The PDK used here is IHP SG13G2 with a modified .lib file: the timing, capacitance and power values were changed, while the .lef, .gds and wire RC files are unchanged. All results below are for the modified .lib, and differ from what the original PDK gives.

[src/rtl/lock_pkg.sv]
// Shared types, digit encodings and colour constants for the parametrised
// four-button lock.
package lock_pkg;

  typedef enum logic [1:0] {
    LOCKED   = 2'd0,
    UNLOCKED = 2'd1,
    ALARM    = 2'd2
  } state_e;

  localparam logic [1:0] DIR_N = 2'd0;
  localparam logic [1:0] DIR_W = 2'd1;
  localparam logic [1:0] DIR_S = 2'd2;
  localparam logic [1:0] DIR_E = 2'd3;

  localparam logic [2:0] RGB_RED   = 3'b100;
  localparam logic [2:0] RGB_GREEN = 3'b010;
  localparam logic [2:0] RGB_BLUE  = 3'b001;
  localparam logic [2:0] RGB_OFF   = 3'b000;

  localparam logic [3:0] LED_ALL = 4'hF;

  // Button vector is {N,W,S,E}, so the MSB is digit 0.
  function automatic logic [1:0] onehot_to_digit(input logic [3:0] oh);
    logic [1:0] dig;
    case (oh)
      4'b1000: dig = DIR_N;
      4'b0100: dig = DIR_W;
      4'b0010: dig = DIR_S;
      4'b0001: dig = DIR_E;
      default: dig = DIR_N;
    endcase
    return dig;
  endfunction

  function automatic logic [3:0] thermo4(input int unsigned n);
    logic [3:0] t;
    t = 4'h0;
    for (int unsigned i = 0; i < 4; i++) begin
      t[i] = (n > i);
    end
    return t;
  endfunction

endpackage

[src/rtl/btn_sync_edge.sv]
// Two-flop synchroniser for the raw buttons plus a delay flop; emits a
// single-cycle press strobe for a clean one-hot press from all-released.
module btn_sync_edge #(
  parameter int W = 4
) (
  input  logic         clk,
  input  logic         rst_n,
  input  logic [W-1:0] btn_i,
  output logic         press_o,
  output logic [1:0]   digit_o
);
  import lock_pkg::*;

  logic [W-1:0] s1_q, s1_d;
  logic [W-1:0] s2_q, s2_d;
  logic [W-1:0] s2_dly_q, s2_dly_d;
  logic         onehot_s;

  always_comb begin
    s1_d     = btn_i;
    s2_d     = s1_q;
    s2_dly_d = s2_q;
  end

  always_ff @(posedge clk or negedge rst_n) begin
    if (!rst_n) begin
      s1_q     <= {W{1'b0}};
      s2_q     <= {W{1'b0}};
      s2_dly_q <= {W{1'b0}};
    end else begin
      s1_q     <= s1_d;
      s2_q     <= s2_d;
      s2_dly_q <= s2_dly_d;
    end
  end

  // A second button joining a held one never qualifies: s2_dly is non-zero.
  always_comb begin
    onehot_s = (s2_q != {W{1'b0}}) &&
               ((s2_q & (s2_q - {{(W-1){1'b0}}, 1'b1})) == {W{1'b0}});
    press_o  = onehot_s && (s2_dly_q == {W{1'b0}});
    digit_o  = onehot_to_digit(s2_q);
  end

endmodule

[src/rtl/lock_fsm_gen.sv]
// Parametrised digital lock: code entry, attempt counting, alarm with
// disarm sequence and flashing red, Moore status outputs.
module lock_fsm_gen #(
  parameter int                        CODE_LEN    = 4,
  parameter logic [2*CODE_LEN-1:0]     CODE        = 8'h76,
  parameter int                        DISARM_LEN  = 2,
  parameter logic [2*DISARM_LEN-1:0]   DISARM_CODE = 4'hD,
  parameter int                        MAX_TRIES   = 1,
  parameter int                        FLASH_DIV   = 32'd25_000_000
) (
  input  logic       clk,
  input  logic       rst_n,
  input  logic [3:0] nwse,
  output logic [3:0] led,
  output logic [2:0] rgb,
  output logic       unlocked,
  output logic       alarm
);
  import lock_pkg::*;

  localparam int IDX_W  = $clog2(CODE_LEN + 1);
  localparam int DIDX_W = $clog2(DISARM_LEN + 1);
  localparam int TRY_W  = $clog2(MAX_TRIES + 1);
  localparam int FCNT_W = $clog2(FLASH_DIV + 1);

  localparam logic [IDX_W-1:0]  IDX_LAST  = IDX_W'(CODE_LEN - 1);
  localparam logic [DIDX_W-1:0] DIDX_DONE = DIDX_W'(DISARM_LEN);
  localparam logic [TRY_W-1:0]  TRY_LIMIT = TRY_W'(MAX_TRIES);
  localparam logic [FCNT_W-1:0] FCNT_LAST = FCNT_W'(FLASH_DIV - 1);

  state_e            state_q, state_d;
  logic [IDX_W-1:0]  idx_q, idx_d;
  logic              err_q, err_d;
  logic [TRY_W-1:0]  tries_q, tries_d;
  logic [DIDX_W-1:0] didx_q, didx_d;
  logic [FCNT_W-1:0] fcnt_q, fcnt_d;
  logic              flash_on_q, flash_on_d;
  logic [3:0]        led_q, led_d;
  logic [2:0]        rgb_q, rgb_d;
  logic              unlocked_q, unlocked_d;
  logic              alarm_q, alarm_d;

  logic              press_s;
  logic [1:0]        digit_s;
  logic [1:0]        code_dig_s;
  logic [1:0]        dis_dig_s;

  btn_sync_edge #(.W(4)) u_btn (
    .clk     (clk),
    .rst_n   (rst_n),
    .btn_i   (nwse),
    .press_o (press_s),
    .digit_o (digit_s)
  );

  // Expected digit at the current entry position of each sequence.
  always_comb begin
    code_dig_s = DIR_N;
    dis_dig_s  = DIR_N;
    for (int i = 0; i < CODE_LEN; i++) begin
      code_dig_s = (idx_q == IDX_W'(i)) ? CODE[2*i +: 2] : code_dig_s;
    end
    for (int j = 0; j < DISARM_LEN; j++) begin
      dis_dig_s = (didx_q == DIDX_W'(j)) ? DISARM_CODE[2*j +: 2] : dis_dig_s;
    end
  end

  // Next state, counters, and output decode of the next state so the
  // registered outputs track the registered state without lag.
  always_comb begin
    state_d    = state_q;
    idx_d      = idx_q;
    err_d      = err_q;
    tries_d    = tries_q;
    didx_d     = didx_q;
    fcnt_d     = {FCNT_W{1'b0}};
    flash_on_d = 1'b1;
    led_d      = 4'h0;
    rgb_d      = RGB_BLUE;
    unlocked_d = 1'b0;
    alarm_d    = 1'b0;

    case (state_q)
      LOCKED: begin
        if (!press_s) begin
          state_d = LOCKED;
        end else if (idx_q == IDX_LAST) begin
          idx_d = {IDX_W{1'b0}};
          err_d = 1'b0;
          if (!err_q && (digit_s == code_dig_s)) begin
            state_d = UNLOCKED;
            tries_d = {TRY_W{1'b0}};
          end else begin
            tries_d = tries_q + TRY_W'(1);
            if ((tries_q + TRY_W'(1)) == TRY_LIMIT) begin
              state_d = ALARM;
              didx_d  = {DIDX_W{1'b0}};
            end else begin
              state_d = LOCKED;
            end
          end
        end else begin
          idx_d = idx_q + IDX_W'(1);
          err_d = err_q | (digit_s != code_dig_s);
        end
      end
      UNLOCKED: begin
        if (press_s && (digit_s == DIR_N)) begin
          state_d = LOCKED;
          idx_d   = {IDX_W{1'b0}};
          err_d   = 1'b0;
        end else begin
          state_d = UNLOCKED;
        end
      end
      ALARM: begin
        if (!press_s) begin
          state_d = ALARM;
        end else if (digit_s == dis_dig_s) begin
          if ((didx_q + DIDX_W'(1)) == DIDX_DONE) begin
            state_d = LOCKED;
            tries_d = {TRY_W{1'b0}};
            didx_d  = {DIDX_W{1'b0}};
          end else begin
            didx_d  = didx_q + DIDX_W'(1);
          end
        end else begin
          // A wrong digit may itself be the start of a fresh attempt.
          didx_d = (digit_s == DISARM_CODE[1:0]) ? DIDX_W'(1) : {DIDX_W{1'b0}};
        end
      end
      default: begin
        state_d = LOCKED;
        idx_d   = {IDX_W{1'b0}};
        err_d   = 1'b0;
        tries_d = {TRY_W{1'b0}};
        didx_d  = {DIDX_W{1'b0}};
      end
    endcase

    if ((state_q == ALARM) && (state_d == ALARM)) begin
      if (fcnt_q == FCNT_LAST) begin
        fcnt_d     = {FCNT_W{1'b0}};
        flash_on_d = ~flash_on_q;
      end else begin
        fcnt_d     = fcnt_q + FCNT_W'(1);
        flash_on_d = flash_on_q;
      end
    end else begin
      fcnt_d     = {FCNT_W{1'b0}};
      flash_on_d = 1'b1;
    end

    case (state_d)
      LOCKED: begin
        led_d = thermo4(32'(idx_d));
        rgb_d = RGB_BLUE;
      end
      UNLOCKED: begin
        led_d = LED_ALL;
        rgb_d = RGB_GREEN;
      end
      ALARM: begin
        led_d = thermo4(32'(didx_d));
        rgb_d = flash_on_d ? RGB_RED : RGB_OFF;
      end
      default: begin
        led_d = 4'h0;
        rgb_d = RGB_BLUE;
      end
    endcase
    unlocked_d = (state_d == UNLOCKED);
    alarm_d    = (state_d == ALARM);
  end

  always_ff @(posedge clk or negedge rst_n) begin
    if (!rst_n) begin
      state_q    <= LOCKED;
      idx_q      <= {IDX_W{1'b0}};
      err_q      <= 1'b0;
      tries_q    <= {TRY_W{1'b0}};
      didx_q     <= {DIDX_W{1'b0}};
      fcnt_q     <= {FCNT_W{1'b0}};
      flash_on_q <= 1'b1;
      led_q      <= 4'h0;
      rgb_q      <= RGB_BLUE;
      unlocked_q <= 1'b0;
      alarm_q    <= 1'b0;
    end else begin
      state_q    <= state_d;
      idx_q      <= idx_d;
      err_q      <= err_d;
      tries_q    <= tries_d;
      didx_q     <= didx_d;
      fcnt_q     <= fcnt_d;
      flash_on_q <= flash_on_d;
      led_q      <= led_d;
      rgb_q      <= rgb_d;
      unlocked_q <= unlocked_d;
      alarm_q    <= alarm_d;
    end
  end

  assign led      = led_q;
  assign rgb      = rgb_q;
  assign unlocked = unlocked_q;
  assign alarm    = alarm_q;

endmodule

[config.mk]
export PLATFORM = ihp-sg13g2
export DESIGN_NAME = lock_fsm_gen
export DESIGN_NICKNAME = d
export VERILOG_FILES = /design/src/rtl/lock_pkg.sv /design/src/rtl/btn_sync_edge.sv /design/src/rtl/lock_fsm_gen.sv
export SDC_FILE = /design/constraint.sdc
export NUM_CORES = 1
export LEC_CHECK = 0
export BUFFER_PORTS_ARGS = -buffer_cell sg13g2_buf_2
export CORE_ASPECT_RATIO = 0.5
export CORE_UTILIZATION = 55
export CTS_BUF_LIST = sg13g2_buf_4 sg13g2_buf_8
export CTS_CLUSTER_SIZE = 6
export DETAILED_ROUTE_END_ITERATION = 10
export LIB_FILES = /design/modified/sg13g2_stdcell_typ_1p20V_25C.lib
export PLACE_DENSITY = 0.85
export SLEW_MARGIN = 20
export SYNTH_ARGS = -nofsm -noshare
export SYNTH_HDL_FRONTEND = slang
export SYNTH_SLANG_ARGS = --single-unit
[constraint.sdc]
create_clock -name clk -period 6.9 [get_ports clk]
set_clock_uncertainty 0.2 [all_clocks]
set_input_delay 0.345 -clock clk [delete_from_list [all_inputs] [get_ports clk]]
set_output_delay 0.345 -clock clk [all_outputs]
set_load 0.03 [all_outputs]
[ihp-sg13g2_excerpts/config.mk]
# From ihp-sg13g2/config.mk (excerpt)
# A value set with ?= is a default, which the design's own settings replace.
export DONT_USE_CELLS += \
sg13g2_lgcp_1 \
sg13g2_sighold \
sg13g2_slgcp_1 \
sg13g2_dfrbp_2
export IO_PLACER_V ?= Metal2
export IO_PLACER_H ?= Metal3
export CORE_MARGIN ?= 17.5
export PLACE_DENSITY ?= 0.65
export MIN_ROUTING_LAYER    ?= Metal2
export MAX_ROUTING_LAYER    ?= Metal5
[ihp-sg13g2_excerpts/tech.lef]
# From ihp-sg13g2/lef/sg13g2_tech.lef (excerpt)
LAYER Metal1
  TYPE ROUTING ;
  DIRECTION HORIZONTAL ;
  PITCH 0.42 ;
  WIDTH 0.16 ;
END Metal1
LAYER Metal2
  TYPE ROUTING ;
  DIRECTION VERTICAL ;
  PITCH 0.48 ;
  WIDTH 0.20 ;
END Metal2
LAYER Metal3
  TYPE ROUTING ;
  DIRECTION HORIZONTAL ;
  PITCH 0.42 ;
  WIDTH 0.20 ;
END Metal3
LAYER Metal4
  TYPE ROUTING ;
  DIRECTION VERTICAL ;
  PITCH 0.48 ;
  WIDTH 0.20 ;
END Metal4
LAYER Metal5
  TYPE ROUTING ;
  DIRECTION HORIZONTAL ;
  PITCH 0.42 ;
  WIDTH 0.20 ;
END Metal5
# From ihp-sg13g2/lef/sg13g2_stdcell.lef (excerpt)
SITE CoreSite
  CLASS CORE ;
  SIZE 0.48 BY 3.78 ;
END CoreSite
[ihp-sg13g2_excerpts/setRC.tcl]
# From ihp-sg13g2/setRC.tcl (excerpt)
# Resistance in kohm and capacitance in pF, per um of wire. Final timing uses extracted values instead.
set_layer_rc -layer Metal2 -resistance 2.53519E-03 -capacitance 1.69121E-04
set_layer_rc -layer Metal3 -resistance 1.54329E-03 -capacitance 1.82832E-04
set_layer_rc -layer Metal4 -resistance 6.31424E-04 -capacitance 1.66454E-04
set_layer_rc -layer Metal5 -resistance 6.84051E-04 -capacitance 8.57431E-05
set_wire_rc -signal -resistance 2.07259E-03 -capacitance 1.73072E-04
set_wire_rc -clock -resistance 2.48603E-03 -capacitance 1.44812E-04
[ihp-sg13g2_excerpts/modified/cells.lib]
/* Modified .lib (not the original IHP SG13G2 values) */
/* An excerpt, not the whole library; the values are the modified ones that the flow read. It holds,
   for a selection of cell families, the type with the most instances after synthesis of run 1. Some
   cells of the worst setup path after layout of run 1 are included. Some of that path's arcs have
   their delay table, with only the index points near the path's slews and loads. Where several
   tables fit an arc's edges, the slowest sets its delay; tables that set no delay on this path are
   left out. Further tables are examples, with their first few index points only. Other cells,
   attributes and tables are omitted. */
/* /design/modified/sg13g2_stdcell_typ_1p20V_25C.lib (modified) */
library (sg13g2_stdcell_typ_1p20V_25C) {
  delay_model : table_lookup;
  capacitive_load_unit (1,pf);
  leakage_power_unit : "1pW";
  time_unit : "1ns";
  voltage_unit : "1V";
  nom_voltage : 1.2;
  power_lut_template (POWER_7x7ds1) {
    variable_1 : input_transition_time;
    variable_2 : total_output_net_capacitance;
  }
  lu_table_template (TIMING_DELAY_7x7ds1) {
    variable_1 : input_net_transition;
    variable_2 : total_output_net_capacitance;
  }
  power_lut_template (passive_POWER_7x1ds1) {
    variable_1 : input_transition_time;
  }
  cell (sg13g2_a21oi_1) {
    area : 9.072;
    cell_leakage_power : 143.096;
    pin (Y) {
      direction : "output";
      function : "!((A1*A2)+B1)";
      timing () {
        related_pin : "A1";
        timing_sense : negative_unate;
        timing_type : combinational;
        cell_rise (TIMING_DELAY_7x7ds1) {
          index_1 ("0.0186, 0.0966, 0.174");
          index_2 ("0.001, 0.0234");
          values ( \
            "0.0558231, 0.212657", \
            "0.0864509, 0.251283", \
            "0.103217, 0.283758" \
          );
        }
      }
    }
    pin (A1) {
      direction : "input";
      capacitance : 0.00295364;
    }
    pin (A2) {
      direction : "input";
      capacitance : 0.0029885;
    }
    pin (B1) {
      direction : "input";
      capacitance : 0.00282072;
    }
  }
  cell (sg13g2_and2_1) {
    area : 9.072;
    cell_leakage_power : 122.473;
    pin (X) {
      direction : "output";
      function : "(A*B)";
    }
    pin (A) {
      direction : "input";
      capacitance : 0.00310192;
    }
    pin (B) {
      direction : "input";
      capacitance : 0.00309407;
    }
  }
  cell (sg13g2_and4_1) {
    area : 14.5152;
    pin (X) {
      direction : "output";
      function : "(A*B*C*D)";
      timing () {
        related_pin : "D";
        timing_sense : positive_unate;
        timing_type : combinational;
        cell_rise (TIMING_DELAY_7x7ds1) {
          index_1 ("0.3294, 0.6408");
          index_2 ("0.0234, 0.039, 0.0648");
          values ( \
            "0.414036, 0.476387, 0.574541", \
            "0.484215, 0.54815, 0.646298" \
          );
        }
      }
    }
    pin (A) {
      direction : "input";
      capacitance : 0.00289112;
    }
    pin (B) {
      direction : "input";
      capacitance : 0.00304486;
    }
    pin (C) {
      direction : "input";
      capacitance : 0.00303925;
    }
    pin (D) {
      direction : "input";
      capacitance : 0.00304896;
    }
  }
  cell (sg13g2_and4_2) {
    area : 16.3296;
    pin (X) {
      direction : "output";
      function : "(A*B*C*D)";
      timing () {
        related_pin : "B";
        timing_sense : positive_unate;
        timing_type : combinational;
        cell_rise (TIMING_DELAY_7x7ds1) {
          index_1 ("0.0966, 0.174");
          index_2 ("0.001, 0.0468");
          values ( \
            "0.252146, 0.3864", \
            "0.287627, 0.423401" \
          );
        }
      }
    }
    pin (A) {
      direction : "input";
      capacitance : 0.00289588;
    }
    pin (B) {
      direction : "input";
      capacitance : 0.00304095;
    }
    pin (C) {
      direction : "input";
      capacitance : 0.00303828;
    }
    pin (D) {
      direction : "input";
      capacitance : 0.00304646;
    }
  }
  cell (sg13g2_buf_1) {
    area : 7.2576;
    cell_leakage_power : 166.579;
    pin (X) {
      direction : "output";
      function : "A";
      timing () {
        related_pin : "A";
        timing_sense : positive_unate;
        timing_type : combinational;
        cell_rise (TIMING_DELAY_7x7ds1) {
          index_1 ("0.0186, 0.0966, 0.174");
          index_2 ("0.001, 0.0234");
          values ( \
            "0.0591441, 0.137225", \
            "0.0987394, 0.177581", \
            "0.123508, 0.203227" \
          );
        }
      }
    }
    pin (A) {
      direction : "input";
      capacitance : 0.00183335;
    }
  }
  cell (sg13g2_dfrbpq_1) {
    area : 48.9888;
    cell_leakage_power : 546.252;
    pin (Q) {
      direction : "output";
      function : "IQ";
      timing () {
        related_pin : "CLK";
        timing_sense : non_unate;
        timing_type : rising_edge;
        cell_rise (TIMING_DELAY_7x7ds1) {
          index_1 ("0.0186, 0.0966");
          index_2 ("0.001, 0.0234, 0.039, 0.0648");
          values ( \
            "0.218837, 0.310178, 0.370821, 0.471439", \
            "0.271436, 0.363583, 0.424388, 0.524504" \
          );
        }
      }
    }
    pin (CLK) {
      direction : "input";
      capacitance : 0.00240962;
      internal_power () {
        rise_power (passive_POWER_7x1ds1) {
          index_1 ("0.0186, 0.0966, 0.174");
          values ( \
            "0.0082851, 0.00799537, 0.00801517" \
          );
        }
      }
    }
    pin (D) {
      direction : "input";
      capacitance : 0.00123507;
    }
    pin (RESET_B) {
      direction : "input";
      capacitance : 0.00442539;
    }
    ff (IQ,IQN) {
      clear : "RESET_B'";
      clocked_on : "CLK";
      next_state : "D";
    }
  }
  cell (sg13g2_inv_1) {
    area : 5.4432;
    cell_leakage_power : 57.3329;
    pin (Y) {
      direction : "output";
      function : "!(A)";
      timing () {
        related_pin : "A";
        timing_sense : negative_unate;
        timing_type : combinational;
        cell_rise (TIMING_DELAY_7x7ds1) {
          index_1 ("0.0186, 0.0966, 0.174");
          index_2 ("0.001, 0.0234, 0.039");
          values ( \
            "0.0304358, 0.125647, 0.189643", \
            "0.0589534, 0.188521, 0.255066", \
            "0.0731998, 0.238324, 0.312631" \
          );
        }
      }
    }
    pin (A) {
      direction : "input";
      capacitance : 0.00278143;
    }
  }
  cell (sg13g2_mux2_1) {
    area : 18.144;
    cell_leakage_power : 349.801;
    pin (X) {
      direction : "output";
      function : "(!S*A0)+(S*A1)";
      timing () {
        related_pin : "A0";
        timing_sense : positive_unate;
        timing_type : combinational;
        cell_rise (TIMING_DELAY_7x7ds1) {
          index_1 ("0.0186, 0.0966, 0.174");
          index_2 ("0.001, 0.0234");
          values ( \
            "0.125975, 0.238582", \
            "0.182603, 0.295741", \
            "0.221138, 0.3357" \
          );
        }
      }
    }
    pin (A0) {
      direction : "input";
      capacitance : 0.00266933;
    }
    pin (A1) {
      direction : "input";
      capacitance : 0.00276923;
    }
    pin (S) {
      direction : "input";
      capacitance : 0.0048483;
    }
  }
  cell (sg13g2_nand2_1) {
    area : 7.2576;
    cell_leakage_power : 112.119;
    pin (Y) {
      direction : "output";
      function : "!(A*B)";
    }
    pin (A) {
      direction : "input";
      capacitance : 0.0034054;
    }
    pin (B) {
      direction : "input";
      capacitance : 0.00351418;
    }
  }
  cell (sg13g2_nand4_1) {
    area : 10.8864;
    pin (Y) {
      direction : "output";
      function : "!(A*B*C*D)";
      timing () {
        related_pin : "D";
        timing_sense : negative_unate;
        timing_type : combinational;
        cell_fall (TIMING_DELAY_7x7ds1) {
          index_1 ("0.0186, 0.0966, 0.174, 0.3294");
          index_2 ("0.001, 0.0234, 0.039");
          values ( \
            "0.126094, 0.396553, 0.582827", \
            "0.165367, 0.440777, 0.6276", \
            "0.19228, 0.476423, 0.664064", \
            "0.231785, 0.538103, 0.730462" \
          );
        }
      }
    }
    pin (A) {
      direction : "input";
      capacitance : 0.00338782;
    }
    pin (B) {
      direction : "input";
      capacitance : 0.0035522;
    }
    pin (C) {
      direction : "input";
      capacitance : 0.0035743;
    }
    pin (D) {
      direction : "input";
      capacitance : 0.00353922;
    }
  }
  cell (sg13g2_nor2_1) {
    area : 7.2576;
    cell_leakage_power : 99.5082;
    pin (Y) {
      direction : "output";
      function : "!(A+B)";
      internal_power () {
        related_pin : "B";
        rise_power (POWER_7x7ds1) {
          index_1 ("0.0186, 0.0966");
          index_2 ("0.001, 0.0234, 0.039");
          values ( \
            "0.00150292, 0.00178403, 0.00178571", \
            "0.00144679, 0.0016136, 0.0016375" \
          );
        }
      }
    }
    pin (A) {
      direction : "input";
      capacitance : 0.00340556;
    }
    pin (B) {
      direction : "input";
      capacitance : 0.00326935;
    }
  }
  cell (sg13g2_nor2_2) {
    area : 10.8864;
    pin (Y) {
      direction : "output";
      function : "!(A+B)";
      timing () {
        related_pin : "B";
        timing_sense : negative_unate;
        timing_type : combinational;
        cell_rise (TIMING_DELAY_7x7ds1) {
          index_1 ("0.0966, 0.174");
          index_2 ("0.001, 0.0234, 0.039");
          values ( \
            "0.0701555, 0.181209, 0.244698", \
            "0.0845186, 0.219794, 0.288898" \
          );
        }
      }
    }
    pin (A) {
      direction : "input";
      capacitance : 0.00649972;
    }
    pin (B) {
      direction : "input";
      capacitance : 0.00627684;
    }
  }
  cell (sg13g2_o21ai_1) {
    area : 9.072;
    cell_leakage_power : 183.628;
    pin (Y) {
      direction : "output";
      function : "!((A1+A2)*B1)";
      timing () {
        related_pin : "A1";
        timing_sense : negative_unate;
        timing_type : combinational;
        cell_rise (TIMING_DELAY_7x7ds1) {
          index_1 ("0.0186, 0.0966, 0.174");
          index_2 ("0.001, 0.0234");
          values ( \
            "0.0828835, 0.277297", \
            "0.118232, 0.31748", \
            "0.141216, 0.351869" \
          );
        }
      }
    }
    pin (A1) {
      direction : "input";
      capacitance : 0.00323669;
    }
    pin (A2) {
      direction : "input";
      capacitance : 0.00320698;
    }
    pin (B1) {
      direction : "input";
      capacitance : 0.00308124;
    }
  }
  cell (sg13g2_or4_1) {
    area : 14.5152;
    cell_leakage_power : 194.851;
    pin (X) {
      direction : "output";
      function : "(A+B+C+D)";
      timing () {
        related_pin : "A";
        timing_sense : positive_unate;
        timing_type : combinational;
        cell_rise (TIMING_DELAY_7x7ds1) {
          index_1 ("0.0186, 0.0966, 0.174");
          index_2 ("0.001, 0.0234");
          values ( \
            "0.111457, 0.226365", \
            "0.182539, 0.297195", \
            "0.231658, 0.348351" \
          );
        }
      }
    }
    pin (A) {
      direction : "input";
      capacitance : 0.00305366;
    }
    pin (B) {
      direction : "input";
      capacitance : 0.00294664;
    }
    pin (C) {
      direction : "input";
      capacitance : 0.00290798;
    }
    pin (D) {
      direction : "input";
      capacitance : 0.0028111;
    }
  }
  cell (sg13g2_xor2_1) {
    area : 14.5152;
    cell_leakage_power : 166.335;
    pin (X) {
      direction : "output";
      function : "(A^B)";
      timing () {
        related_pin : "B";
        timing_sense : positive_unate;
        timing_type : combinational;
        when : "!A";
        cell_fall (TIMING_DELAY_7x7ds1) {
          index_1 ("0.0966, 0.174, 0.3294");
          index_2 ("0.001, 0.0234, 0.039");
          values ( \
            "0.164902, 0.256565, 0.308738", \
            "0.196147, 0.290116, 0.342914", \
            "0.240443, 0.339, 0.391898" \
          );
        }
      }
      internal_power () {
        related_pin : "B";
        rise_power (POWER_7x7ds1) {
          index_1 ("0.0186, 0.0966");
          index_2 ("0.001, 0.0234");
          values ( \
            "0.00564038, 0.00530803", \
            "0.00508723, 0.00504317" \
          );
        }
      }
    }
    pin (A) {
      direction : "input";
      capacitance : 0.00677942;
    }
    pin (B) {
      direction : "input";
      capacitance : 0.00606002;
    }
  }
}
Results with the modified .lib:
Cells and area after synthesis of run 1, for the excerpt's cell types --
Instances and area:
- dfrbpq_1 | count 53, total area 2596.4 µm²
- nor2_1 | count 39, total area 283.0 µm²
- o21ai_1 | count 20, total area 181.4 µm²
- xor2_1 | count 19, total area 275.8 µm²
- nand2_1 | count 15, total area 108.9 µm²
- a21oi_1 | count 12, total area 108.9 µm²
- inv_1 | count 12, total area 65.3 µm²
- buf_1 | count 8, total area 58.1 µm²
- nand4_1 | count 5, total area 54.4 µm²
- and2_1 | count 5, total area 45.4 µm²
- and4_1 | count 4, total area 58.1 µm²
- or4_1 | count 3, total area 43.5 µm²
- mux2_1 | count 2, total area 36.3 µm²
- and4_2 | count 1, total area 16.3 µm²
- nor2_2 | count 1, total area 10.9 µm²
- types not in the excerpt (14) | count 49, total area 547.9 µm²
- all cells | count 248, total area 4490.6 µm²

Worst setup path after layout of run 1, arc by arc --
Loads are pin plus wire capacitance. Wire resistance can move a delay away from a plain table lookup.
Launch: path type reg2reg, clock arrival at the launching flip-flop 0.2659 ns
Arc by arc:
- dfrbpq_1 | pins CLK to Q, edge in and out rise to rise, wire delay to the input 0.0000 ns, input slew 0.0502 ns, fanout 5, load capacitance 0.0248 pF, arc delay 0.3372 ns
- and4_2 | pins B to X, edge in and out rise to rise, wire delay to the input 0.0001 ns, input slew 0.1491 ns, fanout 4, load capacitance 0.0204 pF, arc delay 0.3336 ns
- nand4_1 | pins D to Y, edge in and out rise to fall, wire delay to the input 0.0002 ns, input slew 0.1011 ns, fanout 2, load capacitance 0.0111 pF, arc delay 0.2916 ns
- nor3_2 | pins A to Y, edge in and out fall to rise, wire delay to the input 0.0001 ns, input slew 0.2571 ns, fanout 7, load capacitance 0.0360 pF, arc delay 0.3964 ns
- and4_1 | pins D to X, edge in and out rise to rise, wire delay to the input 0.0002 ns, input slew 0.3583 ns, fanout 7, load capacitance 0.0354 pF, arc delay 0.4682 ns
- nand4_1 | pins D to Y, edge in and out rise to fall, wire delay to the input 0.0004 ns, input slew 0.2182 ns, fanout 1, load capacitance 0.0075 pF, arc delay 0.2882 ns
- xor2_1 | pins B to X, edge in and out fall to fall, wire delay to the input 0.0001 ns, input slew 0.1948 ns, fanout 1, load capacitance 0.0076 pF, arc delay 0.2299 ns
- nor2_2 | pins B to Y, edge in and out fall to rise, wire delay to the input 0.0000 ns, input slew 0.1322 ns, fanout 1, load capacitance 0.0023 pF, arc delay 0.0836 ns
At the end point: arrival time 2.6957 ns, required time 6.8034 ns, slack 4.1077 ns

Results with the modified .lib:
==> results of run 1 <==
## layout make-up
| cell class | count | area [um^2] | area share |
|---|---|---|---|
| sequential | 53 | 2600 | 0.537 |
| timing repair buffer | 30 | 279 | 0.0578 |
| inverter | 12 | 65.3 | 0.0135 |
| multi-input combinational | 174 | 1750 | 0.361 |
| clock inverter | 3 | 16.3 | 0.00338 |
| clock buffer | 9 | 131 | 0.0270 |
## per-layer routing
layer   share of wire  GRT usage  vias up
Metal1              -          -      938
Metal2           0.58      0.162      769
Metal3           0.40     0.0797       34
Metal4          0.019          0        0
Metal5              0          0        -
## worst max path at each step
stage                 end  slack (ps)  cells past startpoint
6_report       fcnt_q[21]        4110                      7
5_1_grt        fcnt_q[21]        3900                      7
4_1_cts        fcnt_q[21]        4130                      7
3_5_place_dp   fcnt_q[21]        4130                      7
3_3_place_gp   fcnt_q[21]        4220                      7
2_1_floorplan  fcnt_q[21]        4400                      8
## kinds of logic (layout without fill, tap and decap cells)
| group | count (synthesis) | in the layout |
|---|---|---|
| AND/OR/NAND/NOR | 111 | 111 |
| AO/OA/AOI/OAI | 35 | 35 |
| flip-flops | 53 | 53 |
| buffers and inverters | 21 | 54 |
| XOR/XNOR | 26 | 26 |
| multiplexers | 2 | 2 |
## flip-flops by register name, indices dropped and copies added, names as in the netlist
register        count
flash_on_q          1
state_q             1
tries_q             1
led                 4
alarm               1
rgb                 2
err_q               1
fcnt_q             25
u_btn.s2_dly_d      4
idx_q               3
u_btn.s1_q          4
u_btn.s2_dly_q      4
didx_q              2
## stage by stage
stage	power, uW	worst slack (ps)	hold slack [ps]	instance area, um^2
after floorplan	347	4400	58.8	4490
after global placement	358	4220	59.9	4620
after detailed placement	359	4130	59.8	4620
after CTS	444	4130	79.8	4840
after global routing	459	3900	80.0	4840
final	441	4110	75.2	4840
## cell usage in the layout (no fill, tap or decap)
master and count:
and2_1 5, buf_1 12, mux2_1 2, nor3_2 1, xor2_1 19, nor2_2 1, nand4_1 5, a221oi_1 1
buf_2 14, nor2_1 39, a21o_1 2, or2_1 2, or3_1 1, and4_2 1, dlygate4sd3_1 4, nor2b_1 7
nand2b_1 2, o21ai_1 20, and3_1 4, nand2_1 15, or4_1 3, xnor2_1 7, nor3_1 5, a21oi_1 12
nand3_1 12, inv_1 15, dfrbpq_1 53, buf_4 9, nand3b_1 3, and4_1 4, nor4_1 1
## power by group
group	switching (uW)	internal, uW
sequential	6.32	319
combinational	20.4	10.5
clock	55.3	29.9
total	82.1	359
## timing repair
item / CTS / global route
hold buffers: 4 / 0
setup buffers: 0 / 0
hold endpoints to repair: 4 / 0
## synth_stat cells
cell / instances
a21o_1: 2
a21oi_1: 12
a221oi_1: 1
and2_1: 5
and3_1: 4
and4_1: 4
and4_2: 1
buf_1: 8
buf_8: 1
dfrbpq_1: 53
inv_1: 12
mux2_1: 2
nand2_1: 15
nand2b_1: 2
nand3_1: 12
nand3b_1: 3
nand4_1: 5
nor2_1: 39
nor2_2: 1
nor2b_1: 7
nor3_1: 5
nor3_2: 1
nor4_1: 1
o21ai_1: 20
or2_1: 2
or3_1: 1
or4_1: 3
xnor2_1: 7
xor2_1: 19
==> impl_metrics.xml, run 1 <==
<?xml version="1.0" encoding="UTF-8"?>
<metrics>
  <group name="status">
    <metric name="run_status" unit="">completed</metric>
  </group>
  <group name="clock_network">
    <metric name="cts_resized" unit="">0</metric>
    <metric name="worst_setup_hold_path_clk_slew" unit="ps">60</metric>
    <metric name="clkLatencyLatePin" unit="ps">270</metric>
    <metric name="clockRootBuffer" unit="">buf_4</metric>
    <metric name="cts_max_level" unit="">3</metric>
    <metric name="ctsLongestPathBuffers" unit="">2</metric>
    <metric name="cts-buffers-inserted" unit="">9</metric>
    <metric name="cts_tree" unit="">done</metric>
    <metric name="cts_num_sinks" unit="">53</metric>
  </group>
  <group name="critical_path">
    <metric name="cpMaxStageDelayCell" unit="">and4_1</metric>
    <metric name="critical_path.max_fanout" unit="">7</metric>
    <metric name="ff2ff_setup_slack" unit="ps">4110</metric>
    <metric name="reg2reg_end" unit="">fcnt_q[21]</metric>
    <metric name="worstSetupPathType" unit="">register to register</metric>
    <metric name="r2r_start" unit="">fcnt_q[0]</metric>
    <metric name="path_buf_inv" unit="">0</metric>
    <metric name="timing_startpoint_of_the_critical_path" unit="">fcnt_q[0]</metric>
    <metric name="cp.required" unit="ps">6800</metric>
    <metric name="critical-path-top-cell-by-count" unit="">nand4_1</metric>
    <metric name="worstSetupEndpointType" unit="">register</metric>
    <metric name="timing.critical_path.max_delay_family" unit="">simple AND/OR/NAND/NOR gates</metric>
    <metric name="path_cells" unit="">and4_2 -&gt; nand4_1 -&gt; nor3_2 -&gt; and4_1 -&gt; nand4_1 -&gt; xor2_1 -&gt; nor2_2</metric>
    <metric name="worstSetupStartpointType" unit="">register</metric>
    <metric name="worst_r2r_path_depth" unit="">7</metric>
    <metric name="worstPathArrival" unit="ps">2700</metric>
    <metric name="critical_path.max_stage_delay" unit="ps">470</metric>
  </group>
  <group name="synthesis">
    <metric name="synth-xor-area-share" unit="">0.0840</metric>
    <metric name="yosys-mux-area-fraction" unit="">0.00808</metric>
    <metric name="seq_area_frac_synth" unit="">0.578</metric>
    <metric name="post_synthesis_simple_gate_area_fraction" unit="">0.223</metric>
    <metric name="mean_syn_cell_area" unit="um^2">18.1</metric>
    <metric name="mappedNetlistNets" unit="">254</metric>
    <metric name="yosys.area.top_type_share" unit="">0.578</metric>
    <metric name="synthTopCellsByArea" unit="">dfrbpq_1 58%, nor2_1 6.3%, xor2_1 6.1%</metric>
    <metric name="synth_top_cell_by_area" unit="">dfrbpq_1</metric>
    <metric name="synth-warning-count" unit="">1</metric>
    <metric name="syn_inst" unit="">248</metric>
    <metric name="dominant_combinational_cell_family_by_area_after_synthesis" unit="">simple AND/OR/NAND/NOR gates</metric>
    <metric name="yosysUniqueCellTypes" unit="">29</metric>
    <metric name="synth_area" unit="um^2">4490</metric>
    <metric name="synth_compound_gate_area_share" unit="">0.0735</metric>
    <metric name="total_of_flip_flops_plus_latches_after_synthesis" unit="">53</metric>
  </group>
  <group name="pwr">
    <metric name="power.ir.vdd_worst" unit="V">0.000655</metric>
    <metric name="leakagePower" unit="uW">0.286</metric>
    <metric name="power_density" unit="nW/um^2">91.2</metric>
  </group>
  <group name="layout">
    <metric name="synthesis_to_finish_area_growth" unit="%">7.68</metric>
    <metric name="antenna_cells" unit="">0</metric>
    <metric name="postLayoutCoreUtil" unit="">0.629</metric>
    <metric name="final_cell_count_no_fill" unit="">281</metric>
    <metric name="fillCellCount" unit="">373</metric>
    <metric name="share_of_post_route_cells_with_drive_strength_above_1" unit="">0.0925</metric>
    <metric name="layout.nets" unit="">286</metric>
  </group>
  <group name="routing">
    <metric name="drc" unit="">0</metric>
    <metric name="routed-wl-metal4" unit="um">114</metric>
    <metric name="antenna_left" unit="">0</metric>
    <metric name="drt_first_iter_violations" unit="">180</metric>
    <metric name="first_pass_iters" unit="">4</metric>
    <metric name="wirelength_metal2" unit="um">3590</metric>
    <metric name="detail_route.wirelength" unit="um">6150</metric>
    <metric name="wl_metal3" unit="um">2450</metric>
    <metric name="num_vias" unit="">1741</metric>
    <metric name="drt-vias-per-instance" unit="">6.20</metric>
    <metric name="drt-wirelength-per-cell" unit="um">21.9</metric>
  </group>
  <group name="timing">
    <metric name="finalSetupViolCount" unit="">0</metric>
    <metric name="final_max_slew_viol_count" unit="">0</metric>
    <metric name="max_freq" unit="MHz">358</metric>
    <metric name="tightest_pin_transition" unit="ps">358</metric>
    <metric name="unrepaired_setup_endpoints_after_global_routing" unit="">no</metric>
    <metric name="fanout_violations" unit="">0</metric>
    <metric name="max-slew-margin-rel" unit="">0.857</metric>
    <metric name="final.period_utilization" unit="">0.405</metric>
    <metric name="finalWorstPathRequiredPeriod" unit="ps">2790</metric>
    <metric name="hold_viol" unit="">0</metric>
    <metric name="setup_total_negative_slack" unit="ps">0</metric>
  </group>
  <group name="die">
    <metric name="die-height" unit="um">98.9</metric>
    <metric name="initial_utilization" unit="">0.584</metric>
    <metric name="row_count" unit="">16</metric>
    <metric name="overall_die_area" unit="um^2">16100</metric>
    <metric name="fp.coreArea" unit="um^2">7690</metric>
    <metric name="die_w" unit="um">163</metric>
    <metric name="tapCellCount" unit="">0</metric>
    <metric name="io_pins" unit="">15</metric>
  </group>
  <group name="hold_path">
    <metric name="min_to" unit="">u_btn.s2_dly_d[2]</metric>
    <metric name="hold_depth" unit="">0</metric>
    <metric name="hp-class" unit="">register to register</metric>
    <metric name="hp-start" unit="">u_btn.s1_q[2]</metric>
  </group>
  <group name="place">
    <metric name="place.detailed.hpwl" unit="um">4530</metric>
    <metric name="numPortBuffers" unit="">14</metric>
    <metric name="finalWeightedCongestion" unit="">0.436</metric>
    <metric name="place.detailed.instances" unit="">265</metric>
  </group>
  <group name="grt">
    <metric name="initial_antenna_violation_count" unit="">0</metric>
    <metric name="grt_pass1_wl" unit="um">10500</metric>
    <metric name="grt_max_degree" unit="">9</metric>
    <metric name="grt_overflow" unit="">0</metric>
    <metric name="grt_usage" unit="">0.0574</metric>
    <metric name="via_count_of_the_first_global_routing_pass" unit="">1746</metric>
  </group>
  <group name="flow_run">
    <metric name="max-cap-violations" unit="">0</metric>
  </group>
</metrics>
Power figures use the tool's default switching activity.
==> inputs of run 2 (changes only) <==
--- a/config.mk
+++ b/config.mk
@@ -5,6 +5,7 @@
 export SDC_FILE = /design/constraint.sdc
 export NUM_CORES = 1
 export LEC_CHECK = 0
+export ABC_AREA = 1
 export BUFFER_PORTS_ARGS = -buffer_cell sg13g2_buf_2
 export CORE_ASPECT_RATIO = 0.5
 export CORE_UTILIZATION = 55
==> constraint.sdc (replaced) <==
create_clock -name clk -period 2.81 [get_ports clk]
set_clock_uncertainty 0.2 [all_clocks]
set_input_delay 0.1405 -clock clk [delete_from_list [all_inputs] [get_ports clk]]
set_output_delay 0.1405 -clock clk [all_outputs]
set_load 0.03 [all_outputs]
Results with the modified .lib:
==> run 2 against run 1 <==
Net effect: sequential share of layout area is 2.6 points lower; via count is 13% higher; synthesized cell count is 7.7% higher; final cell count is 19% higher; total power grew to 2.8 times the previous value; die area is 1.5% lower; synthesized area is 2.1% lower; critical path depth is 5 higher; critical endpoint unchanged; combinational power grew to 5.0 times the previous value; highest routed layer unchanged; worst setup slack worse by 4100 ps.
==> impl_metrics.xml, run 2 <==
<?xml version="1.0" encoding="UTF-8"?>
<metrics>
  <group name="routing">
    <metric name="drt-vias-per-instance" unit="">5.89</metric>
    <metric name="antenna_left" unit="">0</metric>
    <metric name="first_pass_iters" unit="">4</metric>
    <metric name="routed-wl-metal4" unit="um">112</metric>
    <metric name="num_vias" unit="">1967</metric>
    <metric name="drc" unit="">0</metric>
    <metric name="wl_metal3" unit="um">2760</metric>
    <metric name="detail_route.wirelength" unit="um">6990</metric>
    <metric name="drt-wirelength-per-cell" unit="um">20.9</metric>
    <metric name="wirelength_metal2" unit="um">4120</metric>
    <metric name="drt_first_iter_violations" unit="">137</metric>
  </group>
  <group name="synthesis">
    <metric name="yosysUniqueCellTypes" unit="">24</metric>
    <metric name="yosys_most_used_dff" unit="">dfrbpq_1</metric>
    <metric name="synthTopCellsByArea" unit="">dfrbpq_1 59%, nor2_1 8.1%, inv_1 5.3%</metric>
    <metric name="yosys.area.top_type_share" unit="">0.590</metric>
    <metric name="total_of_flip_flops_plus_latches_after_synthesis" unit="">53</metric>
    <metric name="synth_area" unit="um^2">4400</metric>
    <metric name="synth_top_cell_by_area" unit="">dfrbpq_1</metric>
    <metric name="synth-warning-count" unit="">1</metric>
    <metric name="post_synth_most_frequent_cells" unit="">53 x dfrbpq_1, 49 x nor2_1, 43 x inv_1, 25 x nor3_1, 15 x nand2_1</metric>
    <metric name="mean_syn_cell_area" unit="um^2">16.5</metric>
    <metric name="seq_area_frac_synth" unit="">0.590</metric>
    <metric name="mappedNetlistNets" unit="">273</metric>
    <metric name="post-synth-top-count-cell" unit="">dfrbpq_1</metric>
    <metric name="syn_inst" unit="">267</metric>
  </group>
  <group name="critical_path">
    <metric name="worstSetupStartpointType" unit="">register</metric>
    <metric name="worstSetupEndpointType" unit="">register</metric>
    <metric name="r2r_start" unit="">fcnt_q[0]</metric>
    <metric name="critical_path.max_fanout" unit="">5</metric>
    <metric name="path_cells" unit="">nand2_2 -&gt; nor3_2 -&gt; nand4_1 -&gt; buf_1 -&gt; nor3_2 -&gt; nand4_1 -&gt; buf_1 -&gt; nor3_2 -&gt; nand2_2 -&gt; nor2b_2 -&gt; a21oi_1 -&gt; nor3_1</metric>
    <metric name="critical-path-top-cell-by-count" unit="">nor3_2</metric>
    <metric name="path_buf_inv" unit="">2</metric>
    <metric name="worstPathArrival" unit="ps">2670</metric>
    <metric name="worstSetupPathType" unit="">register to register</metric>
    <metric name="cp.required" unit="ps">2670</metric>
    <metric name="reg2reg_end" unit="">fcnt_q[21]</metric>
    <metric name="timing.critical_path.max_delay_family" unit="">simple AND/OR/NAND/NOR gates</metric>
    <metric name="ff2ff_setup_slack" unit="ps">3</metric>
    <metric name="crit_path_cell_count" unit="">12</metric>
    <metric name="cpMaxStageDelayCell" unit="">dfrbpq_2</metric>
    <metric name="critical_path.max_stage_delay" unit="ps">290</metric>
    <metric name="worst_r2r_path_depth" unit="">12</metric>
  </group>
  <group name="grt">
    <metric name="initial_antenna_violation_count" unit="">0</metric>
    <metric name="grt.metal4_usage" unit="">0.00180</metric>
    <metric name="grt_usage" unit="">0.0595</metric>
    <metric name="via_count_of_the_first_global_routing_pass" unit="">1867</metric>
    <metric name="grt_pass1_wl" unit="um">10900</metric>
    <metric name="gr-usage-metal2" unit="">0.156</metric>
    <metric name="globalRoutemetal3Util" unit="">0.0899</metric>
    <metric name="grt_max_degree" unit="">9</metric>
    <metric name="grt_most_used_layer" unit="">Metal2</metric>
    <metric name="grt_overflow" unit="">0</metric>
  </group>
  <group name="clock_network">
    <metric name="cts_tree" unit="">done</metric>
    <metric name="ctsLongestPathBuffers" unit="">2</metric>
    <metric name="cts-buffers-inserted" unit="">9</metric>
    <metric name="worst_setup_hold_path_clk_slew" unit="ps">60</metric>
    <metric name="clockRootBuffer" unit="">buf_4</metric>
    <metric name="cts_max_level" unit="">3</metric>
    <metric name="clkLatencyLatePin" unit="ps">270</metric>
    <metric name="cts_num_sinks" unit="">53</metric>
  </group>
  <group name="layout">
    <metric name="multi_input_comb_area" unit="um^2">1610</metric>
    <metric name="sequential_cell_area_in_the_final_layout" unit="um^2">2600</metric>
    <metric name="final_cell_mix" unit="">51 x dfrbpq_1, 45 x nor2_1, 43 x inv_1</metric>
    <metric name="largest_register_ff_count" unit="">25</metric>
    <metric name="register_ranked_first_by_flip_flop_count" unit="">fcnt_q</metric>
    <metric name="layout.nets" unit="">339</metric>
    <metric name="share_of_post_route_cells_with_drive_strength_above_1" unit="">0.186</metric>
    <metric name="leading_cell_type_in_the_layout_fill_and_taps_excluded" unit="">dfrbpq_1</metric>
    <metric name="fillCellCount" unit="">359</metric>
    <metric name="antenna_cells" unit="">0</metric>
    <metric name="synthesis_to_finish_area_growth" unit="%">15.8</metric>
  </group>
  <group name="timing">
    <metric name="finalWorstSetupSlack" unit="ps">3.07</metric>
    <metric name="finalWorstPathRequiredPeriod" unit="ps">2810</metric>
    <metric name="max_freq" unit="MHz">356</metric>
    <metric name="final_max_slew_viol_count" unit="">0</metric>
    <metric name="max-slew-margin-rel" unit="">0.854</metric>
    <metric name="tightest_pin_transition" unit="ps">366</metric>
    <metric name="unrepaired_setup_endpoints_after_global_routing" unit="">yes</metric>
    <metric name="final.period_utilization" unit="">0.999</metric>
    <metric name="fanout_violations" unit="">0</metric>
    <metric name="finalSetupViolCount" unit="">0</metric>
    <metric name="hold_viol" unit="">0</metric>
  </group>
  <group name="die">
    <metric name="die-height" unit="um">98.2</metric>
    <metric name="fp.coreArea" unit="um^2">7610</metric>
    <metric name="tapCellCount" unit="">0</metric>
    <metric name="initial_utilization" unit="">0.578</metric>
    <metric name="overall_die_area" unit="um^2">15900</metric>
    <metric name="io_pins" unit="">15</metric>
    <metric name="row_count" unit="">16</metric>
    <metric name="die_w" unit="um">161</metric>
  </group>
  <group name="pwr">
    <metric name="power.total" unit="uW">1240</metric>
    <metric name="power.ir.vdd_worst" unit="V">0.00352</metric>
    <metric name="power_density" unit="nW/um^2">243</metric>
    <metric name="leakagePower" unit="uW">0.260</metric>
  </group>
  <group name="place">
    <metric name="finalWeightedCongestion" unit="">0.444</metric>
    <metric name="place.detailed.hpwl" unit="um">4810</metric>
    <metric name="numPortBuffers" unit="">14</metric>
    <metric name="dpl_worst_slack" unit="ps">52.5</metric>
  </group>
  <group name="flow_run">
    <metric name="max-cap-violations" unit="">0</metric>
  </group>
  <group name="hold_path">
    <metric name="min_to" unit="">u_btn.s2_dly_d[1]</metric>
    <metric name="hp-start" unit="">u_btn.s1_q[1]</metric>
    <metric name="hp-class" unit="">register to register</metric>
    <metric name="hold_depth" unit="">0</metric>
  </group>
  <group name="status">
    <metric name="run_status" unit="">completed</metric>
  </group>
</metrics>
==> run 2: changes by cell type in the layout (fill, tap and decap cells not counted), sizes merged, moves of 5 or more <==
cell / before / now
and4: 5 / 0
xor2: 19 / 1
nand2b: 2 / 7
nor3: 6 / 35
o21ai: 20 / 11
buf: 35 / 62
inv: 15 / 46
nor2: 40 / 51
==> run 2: kinds of logic (layout without fill, tap and decap cells) <==
family | after synthesis | count (layout) | synth area share
AO/OA/AOI/OAI | 26 | 26 | 0.0561
AND/OR/NAND/NOR | 138 | 138 | 0.282
flip-flops | 53 | 53 | 0.590
XOR/XNOR | 4 | 4 | 0.0132
buffers and inverters | 46 | 113 | 0.0582
==> run 2: worst max path at each step <==
stage	startpoint	to	slack, ps
finish	fcnt_q[0]	fcnt_q[21]	3
global route	fcnt_q[0]	fcnt_q[21]	-200
floorplan	fcnt_q[0]	fcnt_q[24]	350
detailed placement	fcnt_q[0]	fcnt_q[23]	50
global placement	fcnt_q[0]	fcnt_q[24]	160
CTS	fcnt_q[0]	fcnt_q[23]	10
==> run 2: metal layers <==
layer / share of wire / vias to the layer above
Metal1: - / 1036
Metal5: 0 / -
Metal4: 0.016 / 0
Metal3: 0.39 / 33
Metal2: 0.59 / 898
==> run 2: layout make-up <==
cell class	count	share of cell area
Multi-Input combinational cell	168	0.316
Inverter	43	0.0470
Sequential cell	53	0.511
Clock buffer	9	0.0257
Timing Repair Buffer	58	0.0980
Clock inverter	3	0.00321
==> run 2: timing repair <==
action,CTS,global route
gates resized for setup,0,19
hold endpoints to repair,8,0
endpoints found under the setup margin,0,21
hold buffers,5,0
setup buffers,0,24
==> run 2: worst register-to-register path: stages, from the launching register on <==
cell and delay [ps]:
dfrbpq_2 290, nand2_2 110, nor3_2 250, nand4_1 260, buf_1 160, nor3_2 180, nand4_1 240, buf_1 150
nor3_2 230, nand2_2 150, nor2b_2 140, a21oi_1 110, nor3_1 150
==> run 2: metrics by stage <==
stage                      util  area [um^2]  hold slack (ps)  cells  setup TNS, ps
final                     0.670         5090             79.9    334              0
after global routing      0.670         5090             82.4    334          -1220
after CTS                 0.637         4840             80.6    310              0
after detailed placement  0.607         4610             57.4    293              0
after global placement    0.607         4610             58.0    293              0
after floorplan               -         4400            -14.4    267              0
==> run 2: where the power goes <==
group	internal [uW]	total (uW)	switching (uW)
sequential	833	870	37.3
clock	73.4	214	140
combinational	51.7	155	103
total	958	1240	281
